**src/rtl/alu_operand_pkg.sv**
```systemverilog
// Shared types and constants for the ALU source-A operand stage.
package alu_operand_pkg;

  localparam int DEFAULT_WIDTH = 32;
  localparam int ALU_SRC_FIXED = 4;

  typedef enum logic [1:0] {
    SRC_PC    = 2'd0,
    SRC_OLDPC = 2'd1,
    SRC_A     = 2'd2,
    SRC_IMM   = 2'd3
  } alu_src_e;

  typedef enum logic {
    SLOT_EMPTY = 1'b0,
    SLOT_FULL  = 1'b1
  } slot_state_e;

endpackage

```
**src/rtl/alu_operand_stage_capture_reg.sv**
```systemverilog
// Enable register with synchronous active-low clear, used for the OldPC and A holding registers.
module capture_reg #(
  parameter int WIDTH = 32
) (
  input  logic             clk,
  input  logic             reset_n,
  input  logic             en,
  input  logic [WIDTH-1:0] d,
  output logic [WIDTH-1:0] q
);

  always_ff @(posedge clk) begin
    if (!reset_n)
      q <= '0;
    else if (en)
      q <= d;
  end

endmodule

```
**src/rtl/alu_operand_stage.sv**
```systemverilog
// ALU source-A select with internal OldPC/A capture and a one-entry valid/ready output slot.
module alu_operand_stage
  import alu_operand_pkg::*;
#(
  parameter int WIDTH   = DEFAULT_WIDTH,
  parameter int NUM_SRC = 4,
  parameter int SEL_W   = $clog2(NUM_SRC),
  localparam int EXT_N  = (NUM_SRC > ALU_SRC_FIXED) ? (NUM_SRC - ALU_SRC_FIXED) : 1
) (
  input  logic                   clk,
  input  logic                   reset_n,
  input  logic [WIDTH-1:0]       pc,
  input  logic                   pc_capture,
  input  logic [WIDTH-1:0]       rf_rd1,
  input  logic                   a_capture,
  input  logic [WIDTH-1:0]       imm_ext,
  input  logic [EXT_N*WIDTH-1:0] ext_src,
  input  logic [SEL_W-1:0]       src_sel,
  input  logic                   in_valid,
  output logic                   in_ready,
  output logic [WIDTH-1:0]       out_data,
  output logic                   out_valid,
  input  logic                   out_ready,
  input  logic                   flush,
  output logic                   sel_err
);

  logic [WIDTH-1:0] old_pc_q;
  logic [WIDTH-1:0] a_q;
  logic [WIDTH-1:0] sel_data;
  logic             sel_oob;
  logic             accept;
  logic             unused_ext;
  slot_state_e      state_q;
  slot_state_e      state_d;

  // With NUM_SRC=4 the ext_src port is a single slice that no source reads.
  assign unused_ext = ^ext_src;

  capture_reg #(.WIDTH(WIDTH)) u_old_pc (
    .clk     (clk),
    .reset_n (reset_n),
    .en      (pc_capture),
    .d       (pc),
    .q       (old_pc_q)
  );

  capture_reg #(.WIDTH(WIDTH)) u_a (
    .clk     (clk),
    .reset_n (reset_n),
    .en      (a_capture),
    .d       (rf_rd1),
    .q       (a_q)
  );

  // Capture registers are read pre-update, so a same-cycle capture is not visible here.
  always_comb begin
    sel_data = '0;
    sel_oob  = 32'(src_sel) >= 32'(NUM_SRC);
    if (32'(src_sel) == 32'(SRC_PC))
      sel_data = pc;
    else if (32'(src_sel) == 32'(SRC_OLDPC))
      sel_data = old_pc_q;
    else if (32'(src_sel) == 32'(SRC_A))
      sel_data = a_q;
    else if (32'(src_sel) == 32'(SRC_IMM))
      sel_data = imm_ext;
    for (int k = ALU_SRC_FIXED; k < NUM_SRC; k++) begin
      if (32'(src_sel) == 32'(k))
        sel_data = ext_src[(k-ALU_SRC_FIXED)*WIDTH +: WIDTH];
    end
  end

  assign out_valid = (state_q == SLOT_FULL);
  assign in_ready  = reset_n && (!out_valid || out_ready);
  assign accept    = in_valid && in_ready;

  always_ff @(posedge clk) begin
    if (!reset_n)
      state_q <= SLOT_EMPTY;
    else
      state_q <= state_d;
  end

  // Flush beats any same-cycle accept.
  always_comb begin
    state_d = state_q;
    if (flush)
      state_d = SLOT_EMPTY;
    else begin
      case (state_q)
        SLOT_EMPTY: if (accept) state_d = SLOT_FULL;
        SLOT_FULL: begin
          if (accept)
            state_d = SLOT_FULL;
          else if (out_ready)
            state_d = SLOT_EMPTY;
        end
        default: state_d = SLOT_EMPTY;
      endcase
    end
  end

  always_ff @(posedge clk) begin
    if (!reset_n) begin
      out_data <= '0;
      sel_err  <= 1'b0;
    end else if (accept && !flush) begin
      out_data <= sel_data;
      sel_err  <= sel_oob;
    end
  end

endmodule
```
**config.mk**
```make
export PLATFORM = asap7
export DESIGN_NAME = alu_operand_stage
export DESIGN_NICKNAME = d
export VERILOG_FILES = /design/src/rtl/alu_operand_pkg.sv /design/src/rtl/alu_operand_stage_capture_reg.sv /design/src/rtl/alu_operand_stage.sv
export SDC_FILE = /design/constraint.sdc
export NUM_CORES = 1
export LEC_CHECK = 0
export BUFFER_PORTS_ARGS = -buffer_cell BUFx2_ASAP7_75t_R
export CORE_MARGIN = 1
export CORE_UTILIZATION = 30
export CORNER = WC
export CTS_CLUSTER_DIAMETER = 40
export DETAILED_ROUTE_END_ITERATION = 6
export PLACE_DENSITY = 0.55
export SLEW_MARGIN = 0
export SYNTH_ARGS = -nofsm -noshare
export SYNTH_HDL_FRONTEND = slang
export SYNTH_SLANG_ARGS = --single-unit
export TNS_END_PERCENT = 5
```
**constraint.sdc**
```tcl
# times in ps, capacitances in fF
create_clock -name clk -period 400 [get_ports clk]
set_input_delay 60 -clock clk [delete_from_list [all_inputs] [get_ports clk]]
set_output_delay 60 -clock clk [all_outputs]
set_load 2 [all_outputs]
```
==> results.yml, run 1 <==
clock_tree:
  cts_resized: 0
  cts_setup_buffers: 0
  cts_hold_buf: 0
  cts_tree: "built"
  cts_buffers: 9
  clk_path_buf_depth: 2
  cts_root_buffer: "BUFx4"
  clk_latency_ps: 98
  clk_pin_slew_worst_paths_ps: 42
  cts_sinks: 97
  htree_num_levels: 3
synth:
  synthesis.instances: 609
  synthAdderAreaFrac: 0
  netlist_area_sq_um: 75.8
  yosys_register_bits: 97
  ys_seq_area_frac: 0.373
  synthDistinctLibCells: 19
  synth_comb_area_leader: "compound AO/OA/AOI/OAI gates"
  postSynthAreaPerCell_sq_um: 0.125
  yosys_warnings: 1
  synth-simple-area-share: 0.184
  synth_compound_area_frac: 0.304
  synth_xor_xnor_area_share: 0
  syn_nets: 746
power_and_ir_drop:
  ir_worst_vdd_mv: 1.73
  powerDensity_nw_per_um2: 5670
  p_leak_nw: 977
  power_uw: 486
global_route:
  grt_pass1_wl_mm: 2.54
  grt_max_degree: 85
  grt_remaining_overflow: 0
  grt_usage: 0.0631
  grt_pass1_vias: 5004
detailed_routing:
  route.m3.wl_um: 671
  highest_layer: "M5"
  route.detailed.drc: 0
  drt_iter0_drc: 133
  viasPerCell: 6.63
  avgRoutedWirePerCell_um: 2.11
  dr.pass1.iters: 3
  wl_m2_um: 741
  vias: 5320
  antenna_left: 0
  wl_m4_um: 125
  drt-total-wl_mm: 1.69
critical_path:
  cpPeakStageDelay_ps: 95
  crit_chain: "OR2x2 > AND2x2 > BUFx2"
  critPathKind: "flip-flop to output port"
  crit_slowest_cell: "DFFHQNx1"
  cp-end-kind: "output port"
  cp_top_family: "flip-flops"
  start_kind: "flip-flop"
  arrival_ps: 296
  crit_fanout: 3
  critPathRequiredTime_ps: 340
  path_buf_inv: 1
sta:
  fin_skew_ps: 6.19
  relSlewSlack: 0.442
  worst_slew_pin_slew_ps: 179
  max_freq_mhz: 2810
  setup_viol: 0
  rsz0062_at_grt: "false"
  finalHoldViolCount: 0
  finalCritPeriodShare: 0.890
  finalSetupTns_ps: 0
  slew_viol_final: 0
  period_minus_slack_ps: 356
  whs_ps: 7.59
run_status:
  status: "finished clean"
final_layout:
  final_nets: 819
  finish.utilization: 0.346
  antenna_cells: 0
  area_growth_pct: 13.0
  drive_gt1_frac: 0.523
  fin_area_sq_um: 85.7
placed_design:
  place_area_sq_um: 82.3
  dp_hpwl_mm: 1.28
  numPortBuffers: 138
  place_congestion: 0.544
run:
  drv_cap: 0
floorplanning:
  fp.coreArea_sq_um: 248
  die_area_sq_um: 320
  start_util: 0.306
  die_w_um: 17.9
  io_pins: 172
  num_rows: 58
  fp.dieH_um: 17.9
hold_path:
  hp-class: "primary input to flip-flop"
[worst reg2reg max path, stage by stage, from the launching register on]
cell and delay, ps:
DFFHQNx1 94, OR2x2 41, AND4x2 51, BUFx5 57
OA21x2 59, OA21x2 32
[registers in the layout, summed over array words and instances, names as in the netlist]
signal and cells:
out_valid 1, u_a.q 32, u_old_pc.q 32, out_data 32
[power by group]
part | internal (mW) | switching, mW | total, mW
combinational | 0.0573 | 0.0472 | 0.105
clock | 0.0579 | 0.0725 | 0.130
sequential | 0.241 | 0.00939 | 0.250
total | 0.356 | 0.129 | 0.486
[metal layers]
metal	up-vias	GRT usage
M3	256	0.103
M1	2146	-
M5	0	0.0408
M7	-	0
M6	0	0
M2	2793	0.148
M4	125	0.0245
[final cells by class]
type	instances	area, sq um
clock buffers	14	1.63
inverters	40	1.85
fillers	1221	162
multi-input cells	358	37.0
repair buffers	175	13.4
flip-flops and latches	97	28.3
tie cells	1	0.0437
well taps	116	3.38
clock inverters	1	0.0729
[cell usage in the layout (no fill, tap or decap), drive strengths merged, types with 13 or more instances in the layout]
cell type and count:
BUF 189, NAND2 109, OA211 97, DFFHQN 97
INV 41, AO21 38, OA21 38, NOR2 20
OR2 14, AO31 13, OR3 13, OAI21 13
[cell usage after synthesis]
master    count  share of area
INVx1        36          0.021
AND4x2        1         0.0015
BUFx3        11          0.013
NAND2x1     109           0.13
DFFHQNx1     97           0.37
OR3x1        13          0.015
TIELOx1       1        0.00058
AO21x1       38          0.044
OA21x2       38          0.051
BUFx6f        4         0.0077
OR2x2        14          0.016
AO31x2       13          0.040
BUFx2        98          0.094
OA211x2      97           0.15
NOR2x1       20          0.023
AND2x2        1         0.0012
OR4x1         1         0.0013
INVx2         4         0.0031
OAI21x1      13          0.020
[path summary, 6_finish.rpt]
kind                      from           end  slack (ps)  cells past startpoint
setup / recovery     out_valid      in_ready          44                      3
hold / removal       rf_rd1[3]      u_a.q[3]           8                      2
setup reg to reg     out_valid  out_data[19]          49                      5
hold reg to reg   out_data[11]  out_data[11]          93                      2
[logic make-up (layout without fill, tap and decap cells)]
| kind of cell | count (synthesis) | count (layout) |
|---|---|---|
| AO/OA/AOI/OAI | 199 | 199 |
| AND/OR/NAND/NOR | 159 | 159 |
| buffers and inverters | 153 | 230 |
| flip-flops | 97 | 97 |
| other | 1 | 1 |
[per-stage QoR]
step | setup WS (ps) | std cells
finish | 44.0 | 802
global route | 28.5 | 802
CTS | 39.0 | 779
detailed placement | 49.0 | 764
global placement | 52.3 | 764
floorplan | 85.0 | 609
(Power assumes the default switching activity.)
==> inputs of run 2 (changes only) <==
--- a/config.mk
+++ b/config.mk
@@ -11,7 +11,7 @@
 export CORNER = WC
 export CTS_CLUSTER_DIAMETER = 40
 export DETAILED_ROUTE_END_ITERATION = 6
-export PLACE_DENSITY = 0.55
+export PLACE_DENSITY_LB_ADDON = 0.08
 export SLEW_MARGIN = 0
 export SYNTH_ARGS = -nofsm -noshare
 export SYNTH_HDL_FRONTEND = slang
==> run 2 against run 1 <==
  * Sequential power about the same
  * Critical path depth unchanged
  * Global-route usage up 0.39 points
==> results.yml, run 2 (synthesis results as in run 1) <==
critical_path:
  crit_slowest_cell: "DFFHQNx1"
  critPathRequiredTime_ps: 340
  regToRegStartpoint: "out_valid"
  arrival_ps: 302
  start_kind: "flip-flop"
  cpPeakStageDelay_ps: 98
  cp_top_family: "flip-flops"
  ff2ff_setup_slack_ps: 46
  critPathKind: "flip-flop to output port"
  crit_chain: "OR2x2 > AND2x2 > BUFx2"
  crit_fanout: 3
  reg2reg_to: "out_data[19]"
  cp-end-kind: "output port"
  r2r_cells: 5
  path_buf_inv: 1
floorplanning:
  start_util: 0.306
  num_rows: 58
  fp.coreArea_sq_um: 248
  die_w_um: 17.9
  die_area_sq_um: 320
  io_pins: 172
  fp.dieH_um: 17.9
global_route:
  grt_pass1_vias: 4951
  grt_pass1_wl_mm: 2.68
  grt_remaining_overflow: 0
  grt_max_degree: 84
  grt_usage: 0.0671
detailed_routing:
  avgRoutedWirePerCell_um: 2.20
  vias: 5484
  antenna_left: 0
  dr.pass1.iters: 3
  wl_m4_um: 133
  viasPerCell: 6.70
  drt_iter0_drc: 132
  wl_m2_um: 868
  drt-total-wl_mm: 1.80
  route.m3.wl_um: 715
  route.detailed.drc: 0
clock_tree:
  cts_root_buffer: "BUFx4"
  clk_path_buf_depth: 2
  cts_setup_buffers: 0
  clk_latency_ps: 98
  clk_pin_slew_worst_paths_ps: 46
  cts_tree: "built"
  cts_resized: 0
  cts_buffers: 9
  cts_sinks: 97
  htree_num_levels: 3
final_layout:
  final_nets: 836
  area_growth_pct: 15.8
  finish.utilization: 0.354
  reg_top3: "out_data: 32 flops, u_a.q: 32 flops, u_old_pc.q: 32 flops"
  drive_gt1_frac: 0.535
  antenna_cells: 0
  final_common_cell: "BUFx2"
  fill_cells: 1256
  final_cell_mix: "BUFx2, NAND2x1, OA211x2, DFFHQNx1"
sta:
  slew_viol_final: 0
  finalSetupTns_ps: 0
  relSlewSlack: 0.399
  worst_slew_pin_slew_ps: 192
  setup_viol: 0
  period_minus_slack_ps: 362
  finalCritPeriodShare: 0.906
  rsz0062_at_grt: "false"
  finalHoldViolCount: 0
  max_freq_mhz: 2760
  fin_skew_ps: 7.84
hold_path:
  hold_path_depth: 2
  hp-class: "primary input to flip-flop"
  min-delay-start: "pc[17]"
  holdPathEnd: "u_old_pc.q[17]"
power_and_ir_drop:
  power_uw: 533
  p_leak_nw: 1020
  powerDensity_nw_per_um2: 6070
  ir_worst_vdd_mv: 1.62
placed_design:
  numPortBuffers: 138
  dp_hpwl_mm: 1.32
  place_congestion: 0.532
run_status:
  status: "finished clean"
run:
  drv_cap: 0
==> run 2: how the worst max path moves through the flow <==
stage,from,to,slack [ps],cells after the start
5_1_grt,out_valid,in_ready,19,3
2_1_floorplan,out_valid,out_data[14],85,5
3_3_place_gp,src_sel[1],out_data[15],45,6
6_report,out_valid,in_ready,38,3
4_1_cts,out_valid,in_ready,33,3
3_5_place_dp,src_sel[1],out_data[15],45,6
==> run 2: power by group <==
group / switching, mW / internal (mW) / leakage, nW
combinational: 0.0484 / 0.0590 / 696
clock: 0.0807 / 0.0941 / 49.2
sequential: 0.00953 / 0.240 / 270
==> run 2: metal layers <==
metal	track usage	vias up	share of wire
M1	-	2180	-
M2	0.176	2965	0.48
M3	0.107	250	0.40
M4	0.0236	89	0.074
M5	0.0262	0	0.047
M6	0	0	0
M7	0	-	0
==> run 2: repair_timing <==
item	CTS	global route
setup endpoints to repair	0	0
endpoints found under the hold margin	0	36
hold buffers	0	36
==> run 2: cell type report <==
type                       instances  area (sq um)  area share
inverter                          40          1.85      0.0211
clock inverter                     3         0.277     0.00315
clock buffer                      12          2.23      0.0254
multi-input combinational        358          37.0       0.421
tie                                1        0.0437    0.000498
timing repair buffer             192          14.7       0.168
tap                              116          3.38      0.0385
sequential                        97          28.3       0.322
==> run 2: per-stage QoR <==
step                hold WS, ps  std cells  setup WS (ps)  cell area (sq um)
floorplan                  88.7        609           85.0               75.8
global placement           93.5        768           44.8               82.7
detailed placement         93.2        768           45.2               82.7
CTS                       0.181        783           32.8               85.2
global route              0.375        819           19.0               87.8
finish                     8.01        819           37.7               87.8
==> inputs of run 3 (changes only) <==
--- a/config.mk
+++ b/config.mk
@@ -5,10 +5,12 @@
 export SDC_FILE = /design/constraint.sdc
 export NUM_CORES = 1
 export LEC_CHECK = 0
-export BUFFER_PORTS_ARGS = -buffer_cell BUFx2_ASAP7_75t_R
+export BUFFER_PORTS_ARGS = -buffer_cell BUFx3_ASAP7_75t_R
+export CORE_ASPECT_RATIO = 0.6
 export CORE_MARGIN = 1
 export CORE_UTILIZATION = 30
 export CORNER = WC
+export CTS_BUF_LIST = BUFx4_ASAP7_75t_R
 export CTS_CLUSTER_DIAMETER = 40
 export DETAILED_ROUTE_END_ITERATION = 6
 export PLACE_DENSITY_LB_ADDON = 0.08
==> run 3 against run 2 <==
  * First-iteration DRC count shrank 15%
  * Core utilization grew 0.71 points
  * Non-clock buffer count up 29
  * Combinational power is 11% higher
  * Flip-flop and latch count did not move
  * Critical path type unchanged
  * Largest power group unchanged
==> results.yml, run 3 (synthesis results as in run 1) <==
detailed_routing:
  drt_iter0_drc: 112
  vias: 5582
  drt-total-wl_mm: 1.97
  wl_m2_mm: 1.00
  route.detailed.drc: 0
  antenna_left: 0
  dr.pass1.iters: 4
  wl_m4_um: 130
  viasPerCell: 6.79
  highest_layer: "M5"
  avgRoutedWirePerCell_um: 2.40
  route.m3.wl_um: 709
final_layout:
  fin_area_sq_um: 89.9
  area_growth_pct: 18.5
  final_common_cell: "BUFx3"
  final_nets: 865
  antenna_cells: 0
  drive_gt1_frac: 0.553
  final_cell_mix: "BUFx3, NAND2x1, OA211x2, DFFHQNx1, BUFx2"
  reg_top3: "out_data: 32 flops, u_a.q: 32 flops, u_old_pc.q: 32 flops"
global_route:
  grt_pass1_wl_mm: 2.87
  grt_remaining_overflow: 0
  grt_max_degree: 85
  grt_usage: 0.0735
  grt_pass1_vias: 5069
critical_path:
  crit_fanout: 3
  critPathKind: "flip-flop to output port"
  arrival_ps: 302
  critPathRequiredTime_ps: 340
  cp-end-kind: "output port"
  start_kind: "flip-flop"
sta:
  max_freq_mhz: 2760
  period_minus_slack_ps: 362
  finalSetupTns_ps: 0
  setup_viol: 0
  worst_slew_pin_slew_ps: 217
  relSlewSlack: 0.323
  finalHoldViolCount: 0
  fin_skew_ps: 6.98
  slew_viol_final: 0
  whs_ps: 15.9
  rsz0062_at_grt: "false"
  finalCritPeriodShare: 0.904
clock_tree:
  cts_root_buffer: "BUFx4"
  clk_pin_slew_worst_paths_ps: 45
  cts_sinks: 97
  cts_tree: "built"
  cts_resized: 0
  cts_buffers: 9
  clk_latency_ps: 99
  htree_num_levels: 3
  clk_path_buf_depth: 2
floorplanning:
  start_util: 0.305
  die_w_um: 22.5
  io_pins: 172
  die_area_sq_um: 322
  fp.coreArea_sq_um: 249
  fp.dieH_um: 14.3
  num_rows: 45
run_status:
  status: "finished clean"
power_and_ir_drop:
  ir_worst_vdd_mv: 1.52
  powerDensity_nw_per_um2: 5390
  p_leak_nw: 1090
placed_design:
  place_congestion: 0.544
  numPortBuffers: 138
  place_area_sq_um: 83.8
  dp_hpwl_mm: 1.44
run:
  drv_cap: 0
hold_path:
  hp-class: "primary input to flip-flop"
run 3: per-stage QoR:
| stage | setup slack (ps) | power, mW | std cells | util |
|---|---|---|---|---|
| floorplan | 85.0 | 0.344 | 609 | - |
| detailed placement | 49.9 | 0.372 | 742 | 0.337 |
| global route | 23.2 | 0.503 | 822 | 0.362 |
| CTS | 32.1 | 0.489 | 812 | 0.359 |
| global placement | 47.7 | 0.371 | 742 | 0.337 |
| finish | 38.2 | 0.485 | 822 | 0.362 |
run 3: power by group:
group	switching (mW)	total [mW]	internal [mW]
Combinational	0.0511	0.120	0.0678
Sequential	0.0105	0.251	0.241
Clock	0.0774	0.114	0.0365
run 3: final timing paths:
check         startpoint      endpoint  slack, ps  depth (start not counted)
max            out_valid      in_ready         38                          3
min            out_ready     out_valid         16                          3
max reg2reg    out_valid  out_data[29]         47                          5
min reg2reg  out_data[3]   out_data[3]         95                          2
run 3: critical path: stages (launching register included):
cell and delay, ps:
DFFHQNx1 99, OR2x2 45, AND2x2 30, BUFx3 29
run 3: layout make-up:
type | count | area, sq um
multi-input combinational | 358 | 37.0
clock inverter | 6 | 0.437
inverter | 40 | 1.85
timing repair buffer | 221 | 18.7
tap | 90 | 2.62
sequential | 97 | 28.3
fill | 1249 | 159
clock buffer | 9 | 0.919
tie | 1 | 0.0437
run 3: what timing repair did:
item | CTS | global route
hold buffers | 55 | 10
endpoints found under the hold margin | 55 | 10
setup buffers | 0 | 0
run 3: per-layer routing:
layer	track usage	vias to the layer above
M1	-	2238
M2	0.203	2979
M3	0.103	260
M4	0.0275	105
M5	0.0336	0
M6	0	0
M7	0	-
